<file path="config.mk">
export PLATFORM = ihp-sg13g2
export DESIGN_NAME = tetris_op_scheduler
export DESIGN_NICKNAME = d
export VERILOG_FILES = /design/src/rtl/tetris_op_scheduler.sv
export SDC_FILE = /design/constraint.sdc
export NUM_CORES = 1
export LEC_CHECK = 0
export CAP_MARGIN = 20
export CORE_ASPECT_RATIO = 1.4
export CORE_UTILIZATION = 62
export DETAILED_ROUTE_END_ITERATION = 10
export DONT_BUFFER_PORTS = 1
export PLACE_DENSITY_LB_ADDON = 0.12
export SLEW_MARGIN = 40
export SYNTH_ARGS = -nofsm -noshare
export SYNTH_HDL_FRONTEND = slang
export SYNTH_SLANG_ARGS = --single-unit
</file>
<file path="constraint.sdc">
create_clock -name clk_i -period 1.43 [get_ports clk_i]
set_input_delay 0.0715 -clock clk_i [delete_from_list [all_inputs] [get_ports clk_i]]
set_output_delay 0.0715 -clock clk_i [all_outputs]
set_load 0.1 [all_outputs]
</file>
<file path="src/rtl/tetris_op_scheduler.sv">
// tetris_op_scheduler: arbitrates user requests and gravity into single-outstanding opcodes for the tile engine.
// Optional macro TETRIS_HARD_DROP_EN enables hard drop (repeated eMoveDown until blocked).
package tetris;
  typedef enum logic [2:0] {
    eNop = 3'd0, eNew = 3'd1, eMoveLeft = 3'd2, eMoveRight = 3'd3,
    eMoveDown = 3'd4, eRotate = 3'd5, eCommit = 3'd6, eCheck = 3'd7
  } opcode_e;
  typedef enum logic [2:0] {
    eNon = 3'd0, eI = 3'd1, eJ = 3'd2, eL = 3'd3, eO = 3'd4, eS = 3'd5, eT = 3'd6, eZ = 3'd7
  } tile_type_e;
endpackage

module tetris_op_scheduler
  import tetris::*;
#(
  parameter int unsigned gravity_period_p = 1000000
) (
  input  logic       clk_i,
  input  logic       reset_n_i,
  input  logic       start_i,
  input  logic       left_i,
  input  logic       right_i,
  input  logic       rotate_i,
  input  logic       drop_i,
  output logic       op_v_o,
  output opcode_e    op_o,
  input  logic       op_ready_i,
  input  logic       done_v_i,
  input  logic       done_ok_i,
  output tile_type_e new_tile_o,
  output logic       game_over_o
);

  localparam int unsigned CntW = $clog2(gravity_period_p);

  typedef enum logic [2:0] {
    S_IDLE, S_NEW, S_PLAY, S_ISSUE, S_WAIT, S_COMMIT, S_CHECK, S_OVER
  } state_e;

  state_e          r_state;
  opcode_e         r_op;
  tile_type_e      r_tile;
  logic            r_op_v;
  logic            r_game_over;
  logic            r_grav;
  logic            r_left;
  logic            r_right;
  logic            r_rot;
  logic [CntW-1:0] r_cnt;
  logic [3:0]      r_lfsr;
`ifdef TETRIS_HARD_DROP_EN
  logic            r_drop;
  logic            r_hd;
`else
  logic            w_unused_drop;
  assign w_unused_drop = drop_i;
`endif

  logic       w_drop_req;
  logic       w_hd;
  logic       w_cnt_en;
  logic       w_wrap;
  logic       w_any;
  opcode_e    w_play_op;
  tile_type_e w_tile;

  always_comb begin
`ifdef TETRIS_HARD_DROP_EN
    w_drop_req = r_drop;
    w_hd       = r_hd;
`else
    w_drop_req = 1'b0;
    w_hd       = 1'b0;
`endif
    w_cnt_en  = (r_state == S_PLAY) || (r_state == S_ISSUE) || (r_state == S_WAIT);
    w_wrap    = w_cnt_en && (r_cnt == CntW'(gravity_period_p - 1));
    w_any     = r_grav | w_drop_req | r_rot | r_left | r_right;
    if (r_grav || w_drop_req) w_play_op = eMoveDown;
    else if (r_rot)           w_play_op = eRotate;
    else if (r_left)          w_play_op = eMoveLeft;
    else                      w_play_op = eMoveRight;
    w_tile = (r_lfsr[2:0] == 3'd0) ? eI : tile_type_e'(r_lfsr[2:0]);
  end

  // Request sets are written before the state case, so a load clears a bit with "<= new pulse"
  // (set wins) while COMMIT entry and eNew success use hard clears (clear wins).
  always_ff @(posedge clk_i) begin
    if (!reset_n_i) begin
      r_state     <= S_IDLE;
      r_op        <= eNop;
      r_tile      <= eI;
      r_op_v      <= 1'b0;
      r_game_over <= 1'b0;
      r_grav      <= 1'b0;
      r_left      <= 1'b0;
      r_right     <= 1'b0;
      r_rot       <= 1'b0;
      r_cnt       <= '0;
      r_lfsr      <= 4'b1001;
`ifdef TETRIS_HARD_DROP_EN
      r_drop      <= 1'b0;
      r_hd        <= 1'b0;
`endif
    end else begin
      r_lfsr <= {r_lfsr[2:0], r_lfsr[3] ^ r_lfsr[2]};
      if (w_cnt_en) begin
        if (w_wrap) begin
          r_cnt  <= '0;
          r_grav <= 1'b1;
        end else begin
          r_cnt <= r_cnt + CntW'(1);
        end
      end
      if (left_i)   r_left  <= 1'b1;
      if (right_i)  r_right <= 1'b1;
      if (rotate_i) r_rot   <= 1'b1;
`ifdef TETRIS_HARD_DROP_EN
      if (drop_i)   r_drop  <= 1'b1;
`endif
      case (r_state)
        S_IDLE: if (start_i) r_state <= S_NEW;
        S_NEW: begin
          r_op    <= eNew;
          r_tile  <= w_tile;
          r_op_v  <= 1'b1;
          r_state <= S_ISSUE;
        end
        S_PLAY: if (w_any) begin
          r_op    <= w_play_op;
          r_op_v  <= 1'b1;
          r_state <= S_ISSUE;
          if (r_grav) begin
            r_grav <= w_wrap;
          end else if (w_drop_req) begin
`ifdef TETRIS_HARD_DROP_EN
            r_drop <= drop_i;
            r_hd   <= 1'b1;
`endif
          end else if (r_rot) begin
            r_rot <= rotate_i;
          end else if (r_left) begin
            r_left <= left_i;
          end else begin
            r_right <= right_i;
          end
        end
        S_ISSUE: if (op_ready_i) begin
          r_op_v  <= 1'b0;
          r_state <= S_WAIT;
        end
        S_WAIT: if (done_v_i) begin
          case (r_op)
            eNew: if (done_ok_i) begin
              r_state <= S_PLAY;
              r_cnt   <= '0;
              r_grav  <= 1'b0;
            end else begin
              r_state     <= S_OVER;
              r_game_over <= 1'b1;
            end
            eMoveDown: if (done_ok_i) begin
              if (w_hd) begin
                r_op_v  <= 1'b1;
                r_grav  <= w_wrap;
                r_state <= S_ISSUE;
              end else begin
                r_state <= S_PLAY;
              end
            end else begin
              r_state <= S_COMMIT;
              r_left  <= 1'b0;
              r_right <= 1'b0;
              r_rot   <= 1'b0;
`ifdef TETRIS_HARD_DROP_EN
              r_drop  <= 1'b0;
              r_hd    <= 1'b0;
`endif
            end
            eCommit: r_state <= S_CHECK;
            eCheck:  r_state <= S_NEW;
            default: r_state <= S_PLAY;
          endcase
        end
        S_COMMIT: begin
          r_op    <= eCommit;
          r_op_v  <= 1'b1;
          r_state <= S_ISSUE;
        end
        S_CHECK: begin
          r_op    <= eCheck;
          r_op_v  <= 1'b1;
          r_state <= S_ISSUE;
        end
        S_OVER: if (start_i) begin
          r_state     <= S_IDLE;
          r_game_over <= 1'b0;
        end
        default: r_state <= S_IDLE;
      endcase
    end
  end

  assign op_v_o      = r_op_v;
  assign op_o        = r_op;
  assign new_tile_o  = r_tile;
  assign game_over_o = r_game_over;

endmodule

</file>
==> metrics.txt, run 1 <==
outcome finished, final reports clean; switch share 0.235; critical path fanouts, max 7; Setup violations, final 0; grt ovf 0; Int Power 0.00192 W; worst-case clock buffer depth 2; top cells by area, synth dfrbpq_1, nor2_1, a21oi_1, o21ai_1, nand2_1; ANT cells 0; Rel. slew slack 0.830; GRT Metal4 Usage 0.00745; initial antenna violation count 0; Seq cells post-synth 39; sequential share of the synthesized area 0.494; drt wl/cell 20.0 um; clk sinks 39; die area 13100 um2; Well Taps 0; PD cells 570 nW/um2; share of the synthesized area in the top cell type 0.494; first-pass iteration count of the detailed router 4; CP Class flop to flop; Combinational Power Share 0.166; vias in the first global route 1708; routing usage on Metal3 0.0842; HPWL Detailed 4470 um; first-pass GRT wire length 10000 um; Synth Cell Area 3870 um2; row count 24; unrepaired setup endpoints after global routing false; wire length on Metal4 405 um; largest area contributor in the netlist dfrbpq_1; MaxCap Viol Count 0; Iteration-0 DRC Markers 139; worst hold path type input port to flop; Tmin final between 1 and 1.5 ns; Fin. Hold Viols 0; Clock power frac 0.190; reg-to-reg slack, setup roughly 0.11 ns; Reg-to-Reg Start r_cnt[6]; setup_tns 0 ns; Hold Startpoint reset_n_i; nets 315; Overall Power about 0.0025 W; Worst Hold Depth 2; fraction of layout cells with a size suffix above 1 0.0461; ys flop type dfrbpq_1; GR Metal2 Demand/Resource 0.216; element type at the critical path end flop; Syn Inst Count roughly 240; FF-to-FF path depth 5; Yosys warning total 1; Slew Viols, Final 0; Fmax 0.756 GHz; DR WL Metal3 2210 um; Hold Crit Endpoint r_grav; sequential power share 0.644; Final Cycle Share 0.925; width of the die ~100 um; Worst EP required 1.53 ns; die height between 100 and 150 um; max-fanout violation count 0; Metal2 layer wirelength in the final routing roughly 3500 um; R2R Path End r_cnt[18]; syn avg cell area 15.9 um2; clock tree from TritonCTS built; Core ar. between 6000 and 7000 um2; H-tree levels 3; Initial Util 0.644; Area Overhead vs Synth 13.6%; Pleak 118 nW; worst-margin pin slew between 0.4 and 0.5 ns; Post-CTS Setup Repair Bufs 0; Routed WL 6080 um; global-route usage over all layers 0.0710; Placer Congestion 0.462; clock root buffer buf_4; clock skew 0.00601 ns; antenna-violating nets left 0; clock-pin slew on the worst setup and hold paths 0.04 ns; Resize count post-CTS 0; largest net degree at the start of global routing 9; busiest metal layer after global routing Metal2; sw power 0.000589 W; via count 1818; clock latency on the worst-skew pair 0.23 ns; Port Buf Inserts 0; # DRC 0; Critical Path AT between 1 and 1.5 ns; Num CTS Buffers 9; Vias/cell 5.98; maximum vdd drop 6910 uV; I/O pin total 18; CP startpoint kind flop; post-synth cell types 35
## through the flow
| stage | std cells | instance area, um2 | util | worst slack (ns) | hold WS, ns |
|---|---|---|---|---|---|
| 3_3_place_gp | 288 | 4160 | 0.693 | 0.192 | 0.145 |
| 6_report | 304 | 4400 | 0.732 | 0.107 | 0.0245 |
| 3_5_place_dp | 288 | 4160 | 0.693 | 0.174 | 0.153 |
| 4_1_cts | 303 | 4380 | 0.729 | 0.136 | 0.0128 |
| 5_1_grt | 304 | 4400 | 0.732 | 0.00406 | 0.0122 |
| 2_1_floorplan | 281 | 4150 | - | 0.209 | 0.166 |
## layer usage
metal	vias up	part of all wire
Metal1	952	-
Metal2	796	0.57
Metal3	70	0.36
Metal4	0	0.067
Metal5	-	0
## repair_timing
action                                  4_1_cts  5_1_grt
endpoints found under the hold margin        12        1
hold buffers                                  5        1
endpoints found under the setup margin        0        0
## cells by family after synthesis
group	synth area share
AND/OR/NAND/NOR	0.294
AO/OA/AOI/OAI	0.108
flip-flops	0.494
buffers and inverters	0.0450
XOR/XNOR	0.0525
multiplexers	0.00469
other	0.00188
## layout by cell type (no fill, tap or decap), drive strengths merged, types with 3 or more instances in the layout
cell | synthesis | final
a21oi | 20 | 20
a221oi | 3 | 3
and2 | 8 | 8
and3 | 3 | 3
buf | 9 | 25
dfrbpq | 39 | 39
dlygate4sd3 | 0 | 6
inv | 14 | 15
nand2 | 18 | 18
nand2b | 8 | 8
nand3 | 14 | 14
nand3b | 3 | 3
nand4 | 7 | 7
nor2 | 29 | 29
nor2b | 5 | 5
nor3 | 10 | 10
nor4 | 6 | 6
o21ai | 16 | 16
or3 | 4 | 4
or4 | 4 | 4
tiehi | 1 | 39
xnor2 | 9 | 9
xor2 | 5 | 5
## state kept, by name, summed over array words and instances, names as in the netlist
signal,cells
game_over_o,1
new_tile_o,3
op_o,3
op_v_o,1
r_cnt,20
r_grav,1
r_left,1
r_lfsr,4
r_right,1
r_rot,1
r_state,3
## worst max-delay path: stages (launching register included)
cell and delay (ns):
dfrbpq_1 0.24, nand3_1 0.20, nor3_1 0.15, nand4_1 0.31, or3_1 0.20, a21oi_1 0.08
## Yosys cell counts (7+ instances only)
cell type,number
nor3_1,9
nand2b_1,7
nand4_1,7
and2_1,8
nor2_1,28
a21oi_1,20
o21ai_1,16
nand3_1,14
inv_1,14
dfrbpq_1,39
xnor2_1,9
nand2_1,18
## cell type report
type,instances,area (um2)
inverters,14,76.2
clock inverters,1,5.44
flip-flops and latches,39,1910
repair buffers,22,214
clock buffers,9,131
tie cells,39,283
multi-input cells,180,1780
fillers,279,1610
## power groups by stage
stage	combinational (W)	sequential, W	clock [W]
after floorplan	0.000227	0.00175	0
after global placement	0.000398	0.00163	0
after detailed placement	0.000402	0.00163	0
after CTS	0.000413	0.00161	0.000494
after global routing	0.000455	0.00162	0.000539
final	0.000417	0.00162	0.000477
## worst max path at each step
stage                     startpoint         to  slack [ns]  depth (start not counted)
after global placement    r_state[0]   r_cnt[0]        0.19                          5
after global routing        r_cnt[6]  r_cnt[18]       0.004                          5
after detailed placement  r_state[1]  r_cnt[13]        0.17                          5
after CTS                   r_cnt[6]  r_cnt[19]        0.14                          5
after floorplan              op_o[0]  r_cnt[10]        0.21                          6
final                       r_cnt[6]  r_cnt[18]        0.11                          5
(Power assumes the default switching activity.)
==> run 2, diff against run 1 <==
--- a/config.mk
+++ b/config.mk
@@ -5,9 +5,10 @@
 export SDC_FILE = /design/constraint.sdc
 export NUM_CORES = 1
 export LEC_CHECK = 0
+export ABC_AREA = 1
 export CAP_MARGIN = 20
 export CORE_ASPECT_RATIO = 1.4
-export CORE_UTILIZATION = 62
+export CORE_UTILIZATION = 61
 export DETAILED_ROUTE_END_ITERATION = 10
 export DONT_BUFFER_PORTS = 1
 export PLACE_DENSITY_LB_ADDON = 0.12
==> run 2 against run 1 <==
Maximum frequency grew 2.9%. Non-clock buffer count up 3. Via count down 2.6%. Flip-flop and latch count stayed put. Combinational power up 84%. Power grew 20%. Synthesized cell count rose by 3.7%. Clock skew is 0.0016 ns higher.
==> metrics.txt, run 2 <==
outcome finished, final reports clean; Syn Inst Count 252; row count 23; CP startpoint kind flop; Well Taps 0; Worst Path Buf+Inv 0; Tmin final 1.29 ns; Setup violations, final 0; ANT cells 0; ys flop type dfrbpq_1; grt ovf 0; Placer Congestion 0.454; Post-CTS Setup Repair Bufs 0; Metal2 layer wirelength in the final routing 3290 um; Critical Path AT 1.37 ns; vias in the first global route 1643; Top reg by flops r_cnt; # DRC 0; Area after DPL 4000 um2; syn avg cell area 14.3 um2; unrepaired setup endpoints after global routing false; Pleak 100 nW; die height ~130 um; Final Cycle Share 0.899; Num CTS Buffers 9; H-tree levels 3; Synth Cell Area between 3000 and 4000 um2; Top cell by count, worst path nor2_1; worst-case clock buffer depth 2; largest area contributor in the netlist dfrbpq_1; post-synth cell types 21; Initial Util 0.642; commonest non-fill, non-tap cell in the layout inv_1; fraction of layout cells with a size suffix above 1 0.0495; Yosys warning total 1; crit path max-delay cell type dfrbpq_1; critical path, cell by cell nand2_1, nor2b_1, nand4_1, nor2_2, nand2b_1, nor2_1, nor2_1, nor3_1; clock root buffer buf_4; Vias/cell 5.48; via count 1771; post-route cell area 4210 um2; MaxCap Viol Count 0; antenna-violating nets left 0; Fmax 0.778 GHz; clock skew 0.00763 ns; I/O pin total 18; list of most frequent post-synthesis cells inv_1, dfrbpq_1, nor2_1; clock-pin slew on the worst setup and hold paths 0.04 ns; setup_tns 0 ns; sequential share of the synthesized area 0.532; commonest non-fill, non-tap cells in the layout inv_1, tiehi, nor2_1, nand2_1, dfrbpq_1; wire length on Metal4 441 um; die area 12600 um2; CP Class flop to flop; critical path fanouts, max 4; Top Registers r_cnt: 20 flops, r_lfsr: 4 flops; Fin. Hold Viols 0; count leader, synth inv_1; max-fanout violation count 0; top cells by area, synth dfrbpq_1, nor2_1, nand2_1, inv_1, a21oi_1; Core ar. 5590 um2; element type at the critical path end flop; first-pass iteration count of the detailed router 4; maximum vdd drop roughly 3000 uV; critical path's largest stage delay 0.23 ns; Area Overhead vs Synth 17.3%; Slew Viols, Final 0; worst-margin pin slew 0.424 ns; Largest register FFs 20; Seq cells post-synth 39; Rel. slew slack 0.831; share of the synthesized area in the top cell type 0.532; clock latency on the worst-skew pair 0.22 ns; initial antenna violation count 0; HPWL Detailed 4420 um; clk sinks 39; critical path's top delay family simple AND/OR/NAND/NOR gates; Routed WL 5720 um; Iteration-0 DRC Markers between 100 and 150; DR WL Metal3 between 1500 and 2000 um; PD cells 712 nW/um2; nets 334; worst hold path type input port to flop; clock tree from TritonCTS built; Final Util 0.753; Worst EP required 1.51 ns; Port Buf Inserts 0; global-route usage over all layers 0.0679; first-pass GRT wire length 9280 um; largest net degree at the start of global routing 12; width of the die about 100 um; drt wl/cell 17.7 um
-- run 2: changes by cell type after synthesis, sizes merged, moves of 5 or more --
cell,delta
nand2,+21
inv,+28
nor3,+8
xor2,-5
xnor2,-9
and2,-7
nor2,+11
nor4,-5
buf,-7
-- run 2: metal layers --
layer | vias up | share of wire | GRT usage
Metal4 | 0 | 0.077 | 0.00303
Metal1 | 948 | - | -
Metal2 | 752 | 0.58 | 0.197
Metal5 | - | 0 | 0
Metal3 | 71 | 0.35 | 0.0833
-- run 2: worst paths after layout --
kind | from | to | slack (ns) | cells past startpoint
setup / recovery | r_cnt[0] | r_cnt[16] | 0.14 | 8
hold / removal | reset_n_i | op_v_o | 0.02 | 2
setup reg to reg | r_cnt[0] | r_cnt[16] | 0.14 | 8
hold reg to reg | r_lfsr[0] | r_lfsr[1] | 0.27 | 2
-- run 2: layout make-up --
cell class                      instances  area (um2)
Timing Repair Buffer                   25         220
Inverter                               42         229
Clock inverter                          1        5.44
Fill cell                             270        1380
Sequential cell                        39        1910
Clock buffer                            9         131
Tie cell                               39         283
Multi-Input combinational cell        168        1430
-- run 2: power by group --
group	internal (W)	total [W]	switching [W]
Sequential	0.00168	0.00177	0.0000875
Combinational	0.000182	0.000767	0.000584
Clock	0.000232	0.000468	0.000235
Total	0.00209	0.00300	0.000907
-- run 2: kinds of logic after synthesis --
group	count (synthesis)	share of synthesized area
simple gates	131	0.301
other cells	1	0.00202
compound gates	37	0.0980
buf+inv	44	0.0677
flops	39	0.532
-- run 2: worst register-to-register path, stage delays in order (launching register included) --
cell and delay, ns:
dfrbpq_1 0.23, nand2_1 0.09, nor2b_1 0.11, nand4_1 0.22
nor2_2 0.12, nand2b_1 0.13, nor2_1 0.10, nor2_1 0.05
nor3_1 0.09
-- run 2: timing repair --
action                                  4_1_cts  5_1_grt
hold buffers                                  4        0
endpoints found under the hold margin        13        0
endpoints found under the setup margin        0        4
resized for setup                             0        3
-- run 2: metrics by stage --
stage / cells / total power (W) / setup slack, ns / hold slack, ns
finish: 323 / 0.00300 / 0.145 / 0.0162
global route: 323 / 0.00313 / 0.0167 / 0.0294
CTS: 322 / 0.00301 / 0.0996 / 0.0267
detailed placement: 308 / 0.00252 / 0.141 / 0.160
global placement: 308 / 0.00251 / 0.192 / 0.155
floorplan: 290 / 0.00237 / 0.204 / 0.166
==> run 3, diff against run 2 <==
--- a/config.mk
+++ b/config.mk
@@ -8,7 +8,7 @@
 export ABC_AREA = 1
 export CAP_MARGIN = 20
 export CORE_ASPECT_RATIO = 1.4
-export CORE_UTILIZATION = 61
+export CORE_UTILIZATION = 66
 export DETAILED_ROUTE_END_ITERATION = 10
 export DONT_BUFFER_PORTS = 1
 export PLACE_DENSITY_LB_ADDON = 0.12
==> constraint.sdc (replaced) <==
create_clock -name clk_i -period 1.6 [get_ports clk_i]
set_input_delay 0.08 -clock clk_i [delete_from_list [all_inputs] [get_ports clk_i]]
set_output_delay 0.08 -clock clk_i [all_outputs]
set_load 0.1 [all_outputs]
==> run 3 against run 2 <==
Sequential share of layout area increased by 0.53 points. Core utilization is 5.4 points higher. Critical endpoint is now r_cnt[17]. Critical path type unchanged. Flip-flop and latch count unchanged.
==> metrics.txt, run 3 (synthesized netlist as in run 2, its figures left out) <==
outcome finished, final reports clean; PD cells 641 nW/um2; Fin. Hold Viols 0; Top reg by flops r_cnt; worst-case clock buffer depth 2; first-pass iteration count of the detailed router 4; grt ovf 0; drt wl/cell 18.1 um; Iteration-0 DRC Markers 89; via count 1755; worst-margin pin slew 0.459 ns; Largest register FFs 20; Resize count post-CTS 0; Pleak ~79 nW; global-route usage over all layers 0.0722; critical path's largest stage delay 0.22 ns; Core ar. just over 5000 um2; Area Overhead vs Synth 15.7%; element type at the critical path end flop; Slew Viols, Final 0; Tmin final about 1.4 ns; critical path fanouts, max 6; initial antenna violation count 0; crit path max-delay cell type dfrbpq_1; H-tree levels 3; wire length on Metal4 approximately 410 um; MaxCap Viol Count 0; CP Class flop to flop; vias in the first global route 1610; first-pass GRT wire length 9170 um; worst hold path type input port to flop; clock-pin slew on the worst setup and hold paths 0.04 ns; Final Cycle Share 0.882; Top Registers r_cnt: 20 flops, r_lfsr: 4 flops; Fmax 0.709 GHz; critical path's top delay family simple AND/OR/NAND/NOR gates; # DRC 0; Rel. slew slack 0.817; width of the die ~97 um; clock skew 0.00330 ns; die height 122 um; Metal2 layer wirelength in the final routing 3320 um; clock latency on the worst-skew pair 0.22 ns; DR WL Metal3 1990 um; Final Util 0.807; Worst EP required 1.70 ns; Post-CTS Setup Repair Bufs 0; ANT cells 0; largest net degree at the start of global routing 12; die area about 12000 um2; critical path, cell by cell nor2_2, nand2_2, nand2_2, nand4_1, nor2_2, nand2b_1, nor3_1, nor2_1, nor2_1; HPWL Detailed 4350 um; row count 22; multi-input logic area 1430 um2; Well Taps 0; maximum vdd drop 4990 uV; Placer Congestion roughly 0.47; clk sinks 39; max-fanout violation count 0; CP startpoint kind flop; FF+latch area 1910 um2; commonest non-fill, non-tap cells in the layout inv_1, dfrbpq_1, tiehi, nor2_1, nand2_1; Port Buf Inserts 0; unrepaired setup endpoints after global routing false; Initial Util 0.698; clock tree from TritonCTS built; clock root buffer buf_4; Fill cells ~220; commonest non-fill, non-tap cell in the layout inv_1; Vias/cell 5.55; fraction of layout cells with a size suffix above 1 0.0411; Num CTS Buffers 9; Critical Path AT approximately 1.5 ns; setup_tns 0 ns; I/O pin total 18; reg-to-reg slack, setup 0.19 ns; antenna-violating nets left 0; Setup violations, final 0; nets 327; Worst Path Buf+Inv 0; Routed WL 5720 um
-- run 3: cell count changes in the layout (fill, tap and decap cells not counted), sizes merged --
| cell | before | now |
|---|---|---|
| buf | 30 | 23 |
-- run 3: final timing paths --
path / from / end / depth (start not counted)
worst max-delay path: r_state[1] / r_cnt[17] / 9
worst min-delay path: reset_n_i / op_o[2] / 2
worst max register to register: r_state[1] / r_cnt[17] / 9
worst min register to register: r_lfsr[0] / r_lfsr[1] / 2
-- run 3: area by class of cell --
| class | instances | share of cell area |
|---|---|---|
| repair buffers | 18 | 0.0402 |
| flip-flops and latches | 39 | 0.460 |
| clock buffers | 9 | 0.0314 |
| clock inverters | 1 | 0.00131 |
| inverters | 42 | 0.0550 |
| multi-input cells | 168 | 0.344 |
| tie cells | 39 | 0.0681 |
-- run 3: metrics by stage --
step,instance area (um2),setup slack (ns),total power (W),instances,hold WS [ns]
global placement,3950,0.261,0.00223,301,0.161
CTS,4150,0.206,0.00268,315,0.0326
global route,4160,0.0340,0.00279,316,0.0296
finish,4160,0.189,0.00267,316,0.0349
detailed placement,3950,0.233,0.00225,301,0.173
floorplan,3870,0.374,0.00212,290,0.175
-- run 3: power by group --
part           total [W]  switching, W  internal (W)
Combinational   0.000622      0.000467      0.000155
Sequential       0.00163      0.000130       0.00149
Clock           0.000419      0.000211      0.000208
Total            0.00267      0.000808       0.00186
-- run 3: routing by layer --
metal	part of all wire	track usage
Metal5	0.0014	0
Metal4	0.071	0.00516
Metal3	0.35	0.0895
Metal2	0.58	0.213
-- run 3: what timing repair did --
action                     in CTS  in global routing
hold buffers                    4                  0
setup endpoints to repair       0                  0
hold endpoints to repair       13                  0
-- run 3: worst reg2reg max path, stage by stage, from the launching register on --
cell and delay, ns:
dfrbpq_1 0.22, nor2_2 0.11, nand2_2 0.12, nand2_2 0.09, nand4_1 0.23, nor2_2 0.14
nand2b_1 0.12, nor3_1 0.15, nor2_1 0.06, nor2_1 0.06
